==> config.mk <==
export PLATFORM = ihp-sg13g2
export DESIGN_NAME = dht_poll_ctrl
export DESIGN_NICKNAME = d
export VERILOG_FILES = /design/src/rtl/dht_ctrl_pkg.sv /design/src/rtl/dht_poll_ctrl_alarm_hyst.sv /design/src/rtl/dht_poll_ctrl.sv
export SDC_FILE = /design/constraint.sdc
export NUM_CORES = 1
export LEC_CHECK = 0
export ABC_CLOCK_PERIOD_IN_PS = 1800
export BUFFER_PORTS_ARGS = -buffer_cell sg13g2_buf_4
export CAP_MARGIN = 30
export CORE_MARGIN = 22
export CORE_UTILIZATION = 54
export DETAILED_ROUTE_END_ITERATION = 8
export PLACE_DENSITY = 0.89
export SYNTH_ARGS = -nofsm -noshare
export SYNTH_HDL_FRONTEND = slang
export SYNTH_SLANG_ARGS = --single-unit
==> constraint.sdc <==
create_clock -name clk -period 1.8 [get_ports clk]
set_input_delay 0 -clock clk [delete_from_list [all_inputs] [get_ports clk]]
set_output_delay 0 -clock clk [all_outputs]
set_load 0.01 [all_outputs]
==> src/rtl/dht_ctrl_pkg.sv <==
// Shared types and 40 MHz default timing constants for the DHT11 poll sequencer.
package dht_ctrl_pkg;

  typedef enum logic [2:0] {
    IDLE,
    GAP,
    KICK,
    WAIT_BUSY,
    WAIT_DONE,
    EVAL
  } state_e;

  localparam int unsigned DEF_POLL_CYCLES    = 80_000_000;
  localparam int unsigned DEF_MIN_GAP_CYCLES = 40_000_000;
  localparam int unsigned DEF_READ_TIMEOUT   = 1_600_000;
  localparam int unsigned FAIL_CNT_W         = 4;
  localparam int unsigned GAP_CNT_W          = 27;
  // Cycles the driver gets to acknowledge a start by raising busy.
  localparam int unsigned BUSY_WAIT_CYCLES   = 4;

endpackage

==> src/rtl/dht_poll_ctrl_alarm_hyst.sv <==
// Registered over-threshold alarm with a release band of hyst_i units below
// the threshold; held low while the monitored value is not yet valid.
module alarm_hyst
  import dht_ctrl_pkg::*;
#(
  parameter int unsigned W = 8
) (
  input  logic         clk,
  input  logic         rst_n,
  input  logic         en_i,
  input  logic [W-1:0] value_i,
  input  logic [W-1:0] thresh_i,
  input  logic [W-1:0] hyst_i,
  output logic         alarm_o
);

  logic         alarm_q, alarm_d;
  logic [W-1:0] release_lvl;

  always_comb begin
    release_lvl = (thresh_i > hyst_i) ? (thresh_i - hyst_i) : '0;
    alarm_d     = alarm_q;
    if (!en_i) begin
      alarm_d = 1'b0;
    end else if (value_i >= thresh_i) begin
      alarm_d = 1'b1;
    end else if (value_i < release_lvl) begin
      alarm_d = 1'b0;
    end
  end

  always_ff @(posedge clk or negedge rst_n) begin
    if (!rst_n) alarm_q <= 1'b0;
    else        alarm_q <= alarm_d;
  end

  assign alarm_o = alarm_q;

endmodule

==> src/rtl/dht_poll_ctrl.sv <==
// Poll sequencer for the dht_11 driver: schedules reads, retries failures with
// a rate limit, holds the last good sample and raises hysteretic alarms.
module dht_poll_ctrl
  import dht_ctrl_pkg::*;
#(
  parameter int unsigned POLL_CYCLES    = DEF_POLL_CYCLES,
  parameter int unsigned MIN_GAP_CYCLES = DEF_MIN_GAP_CYCLES,
  parameter int unsigned READ_TIMEOUT   = DEF_READ_TIMEOUT,
  parameter int unsigned MAX_RETRY      = 3,
  parameter logic [7:0]  HYST           = 8'd2
) (
  input  logic                  clk,
  input  logic                  rst_n,
  input  logic                  enable,
  input  logic                  force_req,
  input  logic [7:0]            temp_hi_th,
  input  logic [7:0]            hum_hi_th,
  output logic                  drv_start,
  input  logic                  drv_busy,
  input  logic                  drv_valid,
  input  logic                  drv_checksum,
  input  logic [7:0]            drv_hum,
  input  logic [7:0]            drv_temp,
  output logic [7:0]            temp_out,
  output logic [7:0]            hum_out,
  output logic                  data_valid,
  output logic                  new_sample,
  output logic                  sensor_fault,
  output logic [FAIL_CNT_W-1:0] fail_cnt,
  output logic                  alarm_temp,
  output logic                  alarm_hum
);

  localparam int unsigned MAX_GAP = (POLL_CYCLES > MIN_GAP_CYCLES) ? POLL_CYCLES : MIN_GAP_CYCLES;
  localparam int unsigned GAP_REQ_W = $clog2(MAX_GAP + 1);
  localparam int unsigned CNT_W = (GAP_REQ_W > GAP_CNT_W) ? GAP_REQ_W : GAP_CNT_W;
  localparam int unsigned WD_W  = $clog2(READ_TIMEOUT + BUSY_WAIT_CYCLES + 1);
  localparam logic [CNT_W-1:0] POLL_TGT = CNT_W'(POLL_CYCLES);
  localparam logic [CNT_W-1:0] MIN_TGT  = CNT_W'(MIN_GAP_CYCLES);
  localparam logic [WD_W-1:0]  WD_TGT   = WD_W'(READ_TIMEOUT);
  localparam logic [WD_W-1:0]  BUSY_TGT = WD_W'(BUSY_WAIT_CYCLES);

  state_e                  state_q, state_d;
  logic [CNT_W-1:0]        gap_cnt_q, gap_cnt_d, gap_next, gap_tgt;
  logic [WD_W-1:0]         wd_q, wd_d, wd_next;
  logic                    long_gap_q, long_gap_d;
  logic                    force_q, force_d;
  logic                    cap_ok_q, cap_ok_d;
  logic [7:0]              cap_hum_q, cap_hum_d, cap_temp_q, cap_temp_d;
  logic [7:0]              temp_q, temp_d, hum_q, hum_d;
  logic                    valid_q, valid_d, new_q, new_d, fault_q, fault_d;
  logic [FAIL_CNT_W-1:0]   fail_q, fail_d;
  logic [FAIL_CNT_W:0]     fail_inc;

  assign gap_next = gap_cnt_q + CNT_W'(1);
  assign gap_tgt  = long_gap_q ? POLL_TGT : MIN_TGT;
  assign wd_next  = wd_q + WD_W'(1);
  assign fail_inc = {1'b0, fail_q} + (FAIL_CNT_W+1)'(1);

  always_comb begin
    state_d    = state_q;
    gap_cnt_d  = gap_cnt_q;
    wd_d       = wd_q;
    long_gap_d = long_gap_q;
    force_d    = force_q | (force_req & enable);
    cap_ok_d   = cap_ok_q;
    cap_hum_d  = cap_hum_q;
    cap_temp_d = cap_temp_q;
    temp_d     = temp_q;
    hum_d      = hum_q;
    valid_d    = valid_q;
    new_d      = 1'b0;
    fault_d    = fault_q;
    fail_d     = fail_q;

    unique case (state_q)
      IDLE: if (enable) state_d = GAP;
      GAP: begin
        if (!enable) begin
          state_d = IDLE;
        end else begin
          gap_cnt_d = gap_next;
          if ((gap_next >= gap_tgt) || (force_q && (gap_next >= MIN_TGT))) state_d = KICK;
        end
      end
      KICK: begin
        // A request arriving in the kick cycle itself is kept for a later read.
        force_d = force_req & enable;
        wd_d    = '0;
        state_d = WAIT_BUSY;
      end
      WAIT_BUSY: begin
        wd_d = wd_next;
        if (drv_busy) begin
          state_d = WAIT_DONE;
        end else if (wd_next >= BUSY_TGT) begin
          cap_ok_d = 1'b0;
          state_d  = EVAL;
        end
      end
      WAIT_DONE: begin
        wd_d = wd_next;
        if (drv_valid) begin
          cap_ok_d   = drv_checksum;
          cap_hum_d  = drv_hum;
          cap_temp_d = drv_temp;
          state_d    = EVAL;
        end else if (!drv_busy || (wd_next >= WD_TGT)) begin
          cap_ok_d = 1'b0;
          state_d  = EVAL;
        end
      end
      EVAL: begin
        gap_cnt_d = '0;
        if (cap_ok_q) begin
          temp_d     = cap_temp_q;
          hum_d      = cap_hum_q;
          new_d      = 1'b1;
          valid_d    = 1'b1;
          fail_d     = '0;
          fault_d    = 1'b0;
          long_gap_d = 1'b1;
        end else begin
          fail_d     = (&fail_q) ? fail_q : fail_inc[FAIL_CNT_W-1:0];
          fault_d    = (32'(fail_inc) >= MAX_RETRY);
          long_gap_d = 1'b0;
        end
        state_d = enable ? GAP : IDLE;
      end
      default: state_d = IDLE;
    endcase
  end

  always_ff @(posedge clk or negedge rst_n) begin
    if (!rst_n) begin
      state_q    <= IDLE;
      gap_cnt_q  <= '0;
      wd_q       <= '0;
      long_gap_q <= 1'b0;
      force_q    <= 1'b0;
      cap_ok_q   <= 1'b0;
      cap_hum_q  <= '0;
      cap_temp_q <= '0;
      temp_q     <= '0;
      hum_q      <= '0;
      valid_q    <= 1'b0;
      new_q      <= 1'b0;
      fault_q    <= 1'b0;
      fail_q     <= '0;
    end else begin
      state_q    <= state_d;
      gap_cnt_q  <= gap_cnt_d;
      wd_q       <= wd_d;
      long_gap_q <= long_gap_d;
      force_q    <= force_d;
      cap_ok_q   <= cap_ok_d;
      cap_hum_q  <= cap_hum_d;
      cap_temp_q <= cap_temp_d;
      temp_q     <= temp_d;
      hum_q      <= hum_d;
      valid_q    <= valid_d;
      new_q      <= new_d;
      fault_q    <= fault_d;
      fail_q     <= fail_d;
    end
  end

  assign drv_start    = (state_q == KICK);
  assign temp_out     = temp_q;
  assign hum_out      = hum_q;
  assign data_valid   = valid_q;
  assign new_sample   = new_q;
  assign sensor_fault = fault_q;
  assign fail_cnt     = fail_q;

  alarm_hyst #(.W(8)) u_alarm_temp (
    .clk      (clk),
    .rst_n    (rst_n),
    .en_i     (valid_q),
    .value_i  (temp_q),
    .thresh_i (temp_hi_th),
    .hyst_i   (HYST),
    .alarm_o  (alarm_temp)
  );

  alarm_hyst #(.W(8)) u_alarm_hum (
    .clk      (clk),
    .rst_n    (rst_n),
    .en_i     (valid_q),
    .value_i  (hum_q),
    .thresh_i (hum_hi_th),
    .hyst_i   (HYST),
    .alarm_o  (alarm_hum)
  );

endmodule

== After elaboration in Yosys (flattened, before gate mapping) ==
Cells that the tools add are included.

* $add $sub $neg: 5
* Multipliers: 0
* Divide/modulo/power cells: 0
* Magnitude comparators: 11
* Equal/unequal tests: 15
* Shift-type cells: 0
* Mux-type cells: 32
* Bitwise logic cells: 2
* Reduce and logical (&&, ||, !) cells: 16

{| class="wikitable"
|+ Operators with widths
! kind !! number
|-
| 27-bit two-way mux || 2
|-
| 27-bit one-hot mux with 2 select lines || 1
|-
| 21-bit one-hot mux with 2 select lines || 1
|-
| 27-bit by 1-bit adder with 27-bit output (second input constant) || 1
|-
| 27-bit by 26-bit greater-or-equal comparator with 1-bit output (second input constant) || 1
|-
| 27-bit greater-or-equal comparator || 1
|-
| 21-bit by 1-bit adder with 21-bit output (second input constant) || 1
|-
| 21-bit greater-or-equal comparator (second input constant) || 1
|-
| 21-bit by 3-bit greater-or-equal comparator with 1-bit output (second input constant) || 1
|-
| 3-bit two-way mux || 7
|-
| 3-bit one-hot mux with 6 select lines || 1
|-
| 8-bit greater-or-equal comparator || 2
|-
| 8-bit by 2-bit > comparator with 1-bit output (second input constant) || 2
|-
| 8-bit less-than comparator || 2
|-
| 8-bit two-way mux || 2
|-
| 8-bit by 2-bit subtractor with 8-bit output (second input constant) || 2
|-
| 1-bit two-way mux || 15
|-
| 4-bit AND reduction || 3
|-
| 2-bit inequality test (second input constant) || 5
|-
| 3-bit inequality test (second input constant) || 3
|-
| 4-bit two-way mux || 2
|-
| 2-bit AND reduction || 4
|-
| 3-bit by 2-bit == test with 1-bit output (second input constant) || 2
|-
| 3-bit == test (second input constant) || 2
|-
| 13 further kinds || 17
|}

* Flip-flop bits (word level): 95
* Bits in latches: 0
* Memory bits (writable): 0
* Memory bits (read-only): 0
* Input bits: 39
* Output and inout port bits: 26
* Memories: 0

== Logic depth before layout (Yosys ltp) ==
* Word-level depth: 7
* Mapped depth: 11

== By module ==
Synthesis repeated with hierarchy kept, for this count alone.

* Cell total of the unflattened synthesis: 884
* Area, all modules: 12,426.3 um^2

{| class="wikitable"
|+ By module, submodules not included
! module !! instances !! cells an instance !! area an instance (um^2)
|-
| dht_poll_ctrl || 1 || 594 || 9,527.1
|-
| alarm_hyst || 2 || 145 || 1,449.6
|}

== Worst setup path before layout ==
OpenSTA, ideal clock, no wires.

* Path type: reg-to-reg
* Start: register gap_cnt_q[12]
* End: register state_q[0]
* Arrival time: 1.594 ns
* Slack: 0.084 ns
* Stages on the path, launching flop included: 10
* Buffers on the path: 1
* Period minus slack after synthesis: 1.716 ns
* Cells stage by stage: dfrbpq_1 buf_16 and4_1 nand4_1 nor4_2 mux2_1 a221oi_1 a21oi_2 or3_1 a21oi_2

* Word-level cells in the longest chain between the ends: 6
* Elaborated cells between the ends (all ways): 7

{| class="wikitable"
|+ Ends and longest elaborated chain
! what !! RTL line !! source
|-
| start: declaration || dht_poll_ctrl.sv:44 || <nowiki>logic [CNT_W-1:0] gap_cnt_q, gap_cnt_d, gap_next, gap_tgt;</nowiki>
|-
| start signal: assignment || dht_poll_ctrl.sv:152 || <nowiki>gap_cnt_q <= gap_cnt_d;</nowiki>
|-
| 27-bit by 1-bit adder with 27-bit output (*) || dht_poll_ctrl.sv:55 || <nowiki>assign gap_next = gap_cnt_q + CNT_W'(1);</nowiki>
|-
| 27-bit by 26-bit greater-or-equal comparator with 1-bit output || dht_poll_ctrl.sv:83 || <nowiki>if ((gap_next >= gap_tgt) || (force_q && (gap_next >= MIN_TGT))) state_d = KICK;</nowiki>
|-
| 1-bit logical AND || dht_poll_ctrl.sv:83 ||
|-
| 1-bit logical OR (*) || dht_poll_ctrl.sv:83 ||
|-
| 3-bit inequality test (no line) (*) || -- ||
|-
| 4-bit AND reduction (no line) (*) || -- ||
|-
| end signal: assignment || dht_poll_ctrl.sv:151 || <nowiki>state_q <= state_d;</nowiki>
|-
| end: declaration || dht_poll_ctrl.sv:43 || <nowiki>state_e state_q, state_d;</nowiki>
|}

Every way passes the cells marked *; elsewhere a longest branch is shown, timed or not.
A chain may end at the register's enable or synchronous reset.

== Worst setup path after layout ==
* Start: register gap_cnt_q[0]
* End: register state_q[0]

Same word-level chain as after synthesis.

==> out/metrics.csv <==
metric;value;unit
fin_area;13100;um^2
cts_buffer_depth;2;
synthSimpleGateAreaFrac;26.8;%
status;finished with violations;
start_util;54.4;%
synth.top_cell.area_share;41.2;%
place_hpwl;15.7;mm
max-cap-violations;0;
routed_wirelength;22.1;mm
fill_cells;1010;
failed_checks;max-fanout violations;
yosysWarnings;1;
wl_metal2;11.5;mm
grt_use_total;8.40;%
taps;0;
antenna_found_initial;0;
syn2layout_area_growth;16.3;%
clock_sinks;95;
antenna_left;0;
maxSlewViolCount;0;
synth-compound-area-share;18.0;%
crit_fanout;6;
synthMuxAreaShare;4.50;%
fp.dieW;189;um
yosys.area_share.xor_xnor;1.16;%
gp_congestion;0.537;
row_count;38;
syn_nets;808;
cts_tree;built;
setup_viol;0;
htreeDepth;4;
powerDensity;586;nW/um^2
tightest_slew;0.451;ns
place_area;12000;um^2
drive_above_1_share;10.7;%
synth_cell_type_count;36;
fin_crit;1.70;ns
clock.fmax;0.589;GHz
io_buffers;64;
clockRootBuffer;buf_8;
rsz0062_at_grt;no;
first_pass_iters;5;
synth_comb_area_leader;simple AND/OR/NAND/NOR gates;
metal4_wirelength;1.40;mm
cp-end-kind;register;
drv_fanout;1;
drc;0;
relSlewSlack;82.0;%
die_area;35600;um^2
wl_metal3;9.19;mm
wl_per_cell;25.2;um
num_io_pins;65;
max-vdd-ir-drop;18000;uV
ys_seq_elements;95;
grt_pass1_vias;5777;
cp.required;1.98;ns
arrival;1.87;ns
via_per_inst;6.90;
vias;6052;
grt_pass1_wl;35.9;mm
synth_seq_area_share;41.2;%
multi_input_area;5690;um^2
drtIter0Drc;475;
fin_crit_sh;94.4;%
core;20800;um^2
critPathKind;reg -> reg;
clk_latency;0.30;ns
netlist_area;11300;um^2
nNetsFinal;917;
worstSetupStartpointType;register;
synth.top_cells.by_area;dfrbpq_1 41%, o21ai_1 9.0%, nor2_1 4.8%;
fp.dieH;189;um
worst_clock_skew;0.00339;ns
min_path_type;in -> reg;
grt_start_max_net_pins;17;
clk_pin_slew;0.03;ns
avgSynthCellArea;14.7;um^2
grt_overflow;0;
synth_top_area_cell;dfrbpq_1;
p_leak;574;nW
setup_tns;0;ns
hold_viol_final;0;
seqCellArea;4650;um^2
cts_made_buffers;17;
diodes;0;
total_power;7.70;mW
syn_inst;769;
critical path, cell delays in order, from the launching register on:
cell and delay (ns):
dfrbpq_1 0.23, and4_1 0.23, nand4_1 0.14, buf_2 0.13, nor4_2 0.19, buf_1 0.18, nand2_2 0.08, a22oi_1 0.11
a21oi_2 0.09, or3_1 0.16, a21oi_2 0.05
routing by layer:
metal	share of wire, %	up-vias	global-route usage (%)
Metal1	-	2984	-
Metal2	52	2827	22.4
Metal3	41	237	12.1
Metal4	6.3	4	0.389
Metal5	0.10	-	0
synthesized netlist by cell type:
library cell  number
xnor2_1            4
nor2_1            75
nand2_2            1
and2_1            23
or3_2              1
inv_1             32
and4_1             8
or3_1              4
nand4_1           15
nor2b_1           16
nor3_1            24
and3_1            12
nor4_2             2
nor3_2             2
nand2b_1          30
dfrbpq_1          95
buf_2              4
mux2_1            28
o21ai_1          112
nand3_1           34
or4_1              6
nand3b_1           6
or2_1              6
nand2_1           54
buf_4              2
a221oi_1          16
nand2b_2           1
a21o_1            15
a21oi_2            2
a22oi_1            9
buf_16             3
buf_1             52
buf_8              8
nor4_1            11
xor2_1             5
a21oi_1           51
area by class of cell:
type | count | area share [%]
sequential | 95 | 35.5
multi-input combinational | 573 | 43.4
timing repair buffer | 159 | 14.1
clock inverter | 1 | 0.0415
clock buffer | 17 | 5.71
inverter | 32 | 1.33
worst paths after layout:
kind                               start  slack (ns)              endpoint  depth (start not counted)
setup / recovery            gap_cnt_q[0]        0.10            state_q[0]                         10
hold / removal                    enable        0.04            state_q[0]                          4
setup reg to reg            gap_cnt_q[0]        0.10            state_q[0]                         10
hold reg to reg            cap_temp_q[2]        0.28           temp_out[2]                          2
max in group asynchronous          rst_n        0.89  u_alarm_temp.alarm_o                          5
min in group asynchronous          rst_n        0.30         gap_cnt_q[25]                          2
what timing repair did:
action | 4_1_cts | 5_1_grt
endpoints found under the hold margin | 24 | 0
setup endpoints to repair | 0 | 2
gates resized for setup | 0 | 0
setup buffers | 0 | 1
hold buffers | 25 | 0
stage by stage:
| stage | hold slack (ns) | util (%) | setup slack (ns) | instances |
|---|---|---|---|---|
| final | 0.0364 | 63.3 | 0.101 | 877 |
| after detailed placement | 0.195 | 57.6 | 0.138 | 833 |
| after CTS | 0.0312 | 63.2 | 0.110 | 876 |
| after global routing | 0.0296 | 63.3 | 0.00422 | 877 |
| after global placement | 0.195 | 57.6 | 0.167 | 833 |
| after floorplan | 0.0970 | - | 0.0841 | 769 |
placed cells by master (no fill, tap or decap), types with 5 or more instances in the layout:
| cell type | Yosys | final |
|---|---|---|
| nor2b_1 | 16 | 16 |
| and2_1 | 23 | 23 |
| a221oi_1 | 16 | 16 |
| and4_1 | 8 | 8 |
| buf_4 | 2 | 64 |
| nand2_1 | 54 | 54 |
| nand3b_1 | 6 | 6 |
| dlygate4sd3_1 | 0 | 25 |
| and3_1 | 12 | 12 |
| a21oi_1 | 51 | 51 |
| or4_1 | 6 | 6 |
| a21o_1 | 15 | 15 |
| buf_16 | 3 | 16 |
| a22oi_1 | 9 | 9 |
| nand3_1 | 34 | 34 |
| xor2_1 | 5 | 5 |
| nor4_1 | 11 | 11 |
| nand2b_1 | 30 | 30 |
| nor3_1 | 24 | 24 |
| nand4_1 | 15 | 15 |
| or2_1 | 6 | 6 |
| nor2_1 | 75 | 75 |
| o21ai_1 | 112 | 112 |
| buf_1 | 52 | 66 |
| dfrbpq_1 | 95 | 95 |
| mux2_1 | 28 | 28 |
| inv_1 | 32 | 33 |
flip-flops by register name, summed over array words and instances, names as in the netlist:
signal / cells
wd_q: 21
fail_cnt: 4
u_alarm_hum.alarm_o: 1
sensor_fault: 1
u_alarm_temp.alarm_o: 1
data_valid: 1
temp_out: 8
force_q: 1
hum_out: 8
long_gap_q: 1
gap_cnt_q: 27
cap_ok_q: 1
cap_temp_q: 8
state_q: 3
cap_hum_q: 8
new_sample: 1
kinds of logic after synthesis:
logic type	after synthesis
xor+xnor	9
mux	28
flops	95
compound gates	205
buf+inv	101
simple gates	331
power by group:
group          internal (mW)  switching, mW
sequential              3.58          0.322
clock                   1.33          0.613
combinational          0.900          0.946
total                   5.82           1.88
Note: power is estimated with default switching activity, not from simulation.
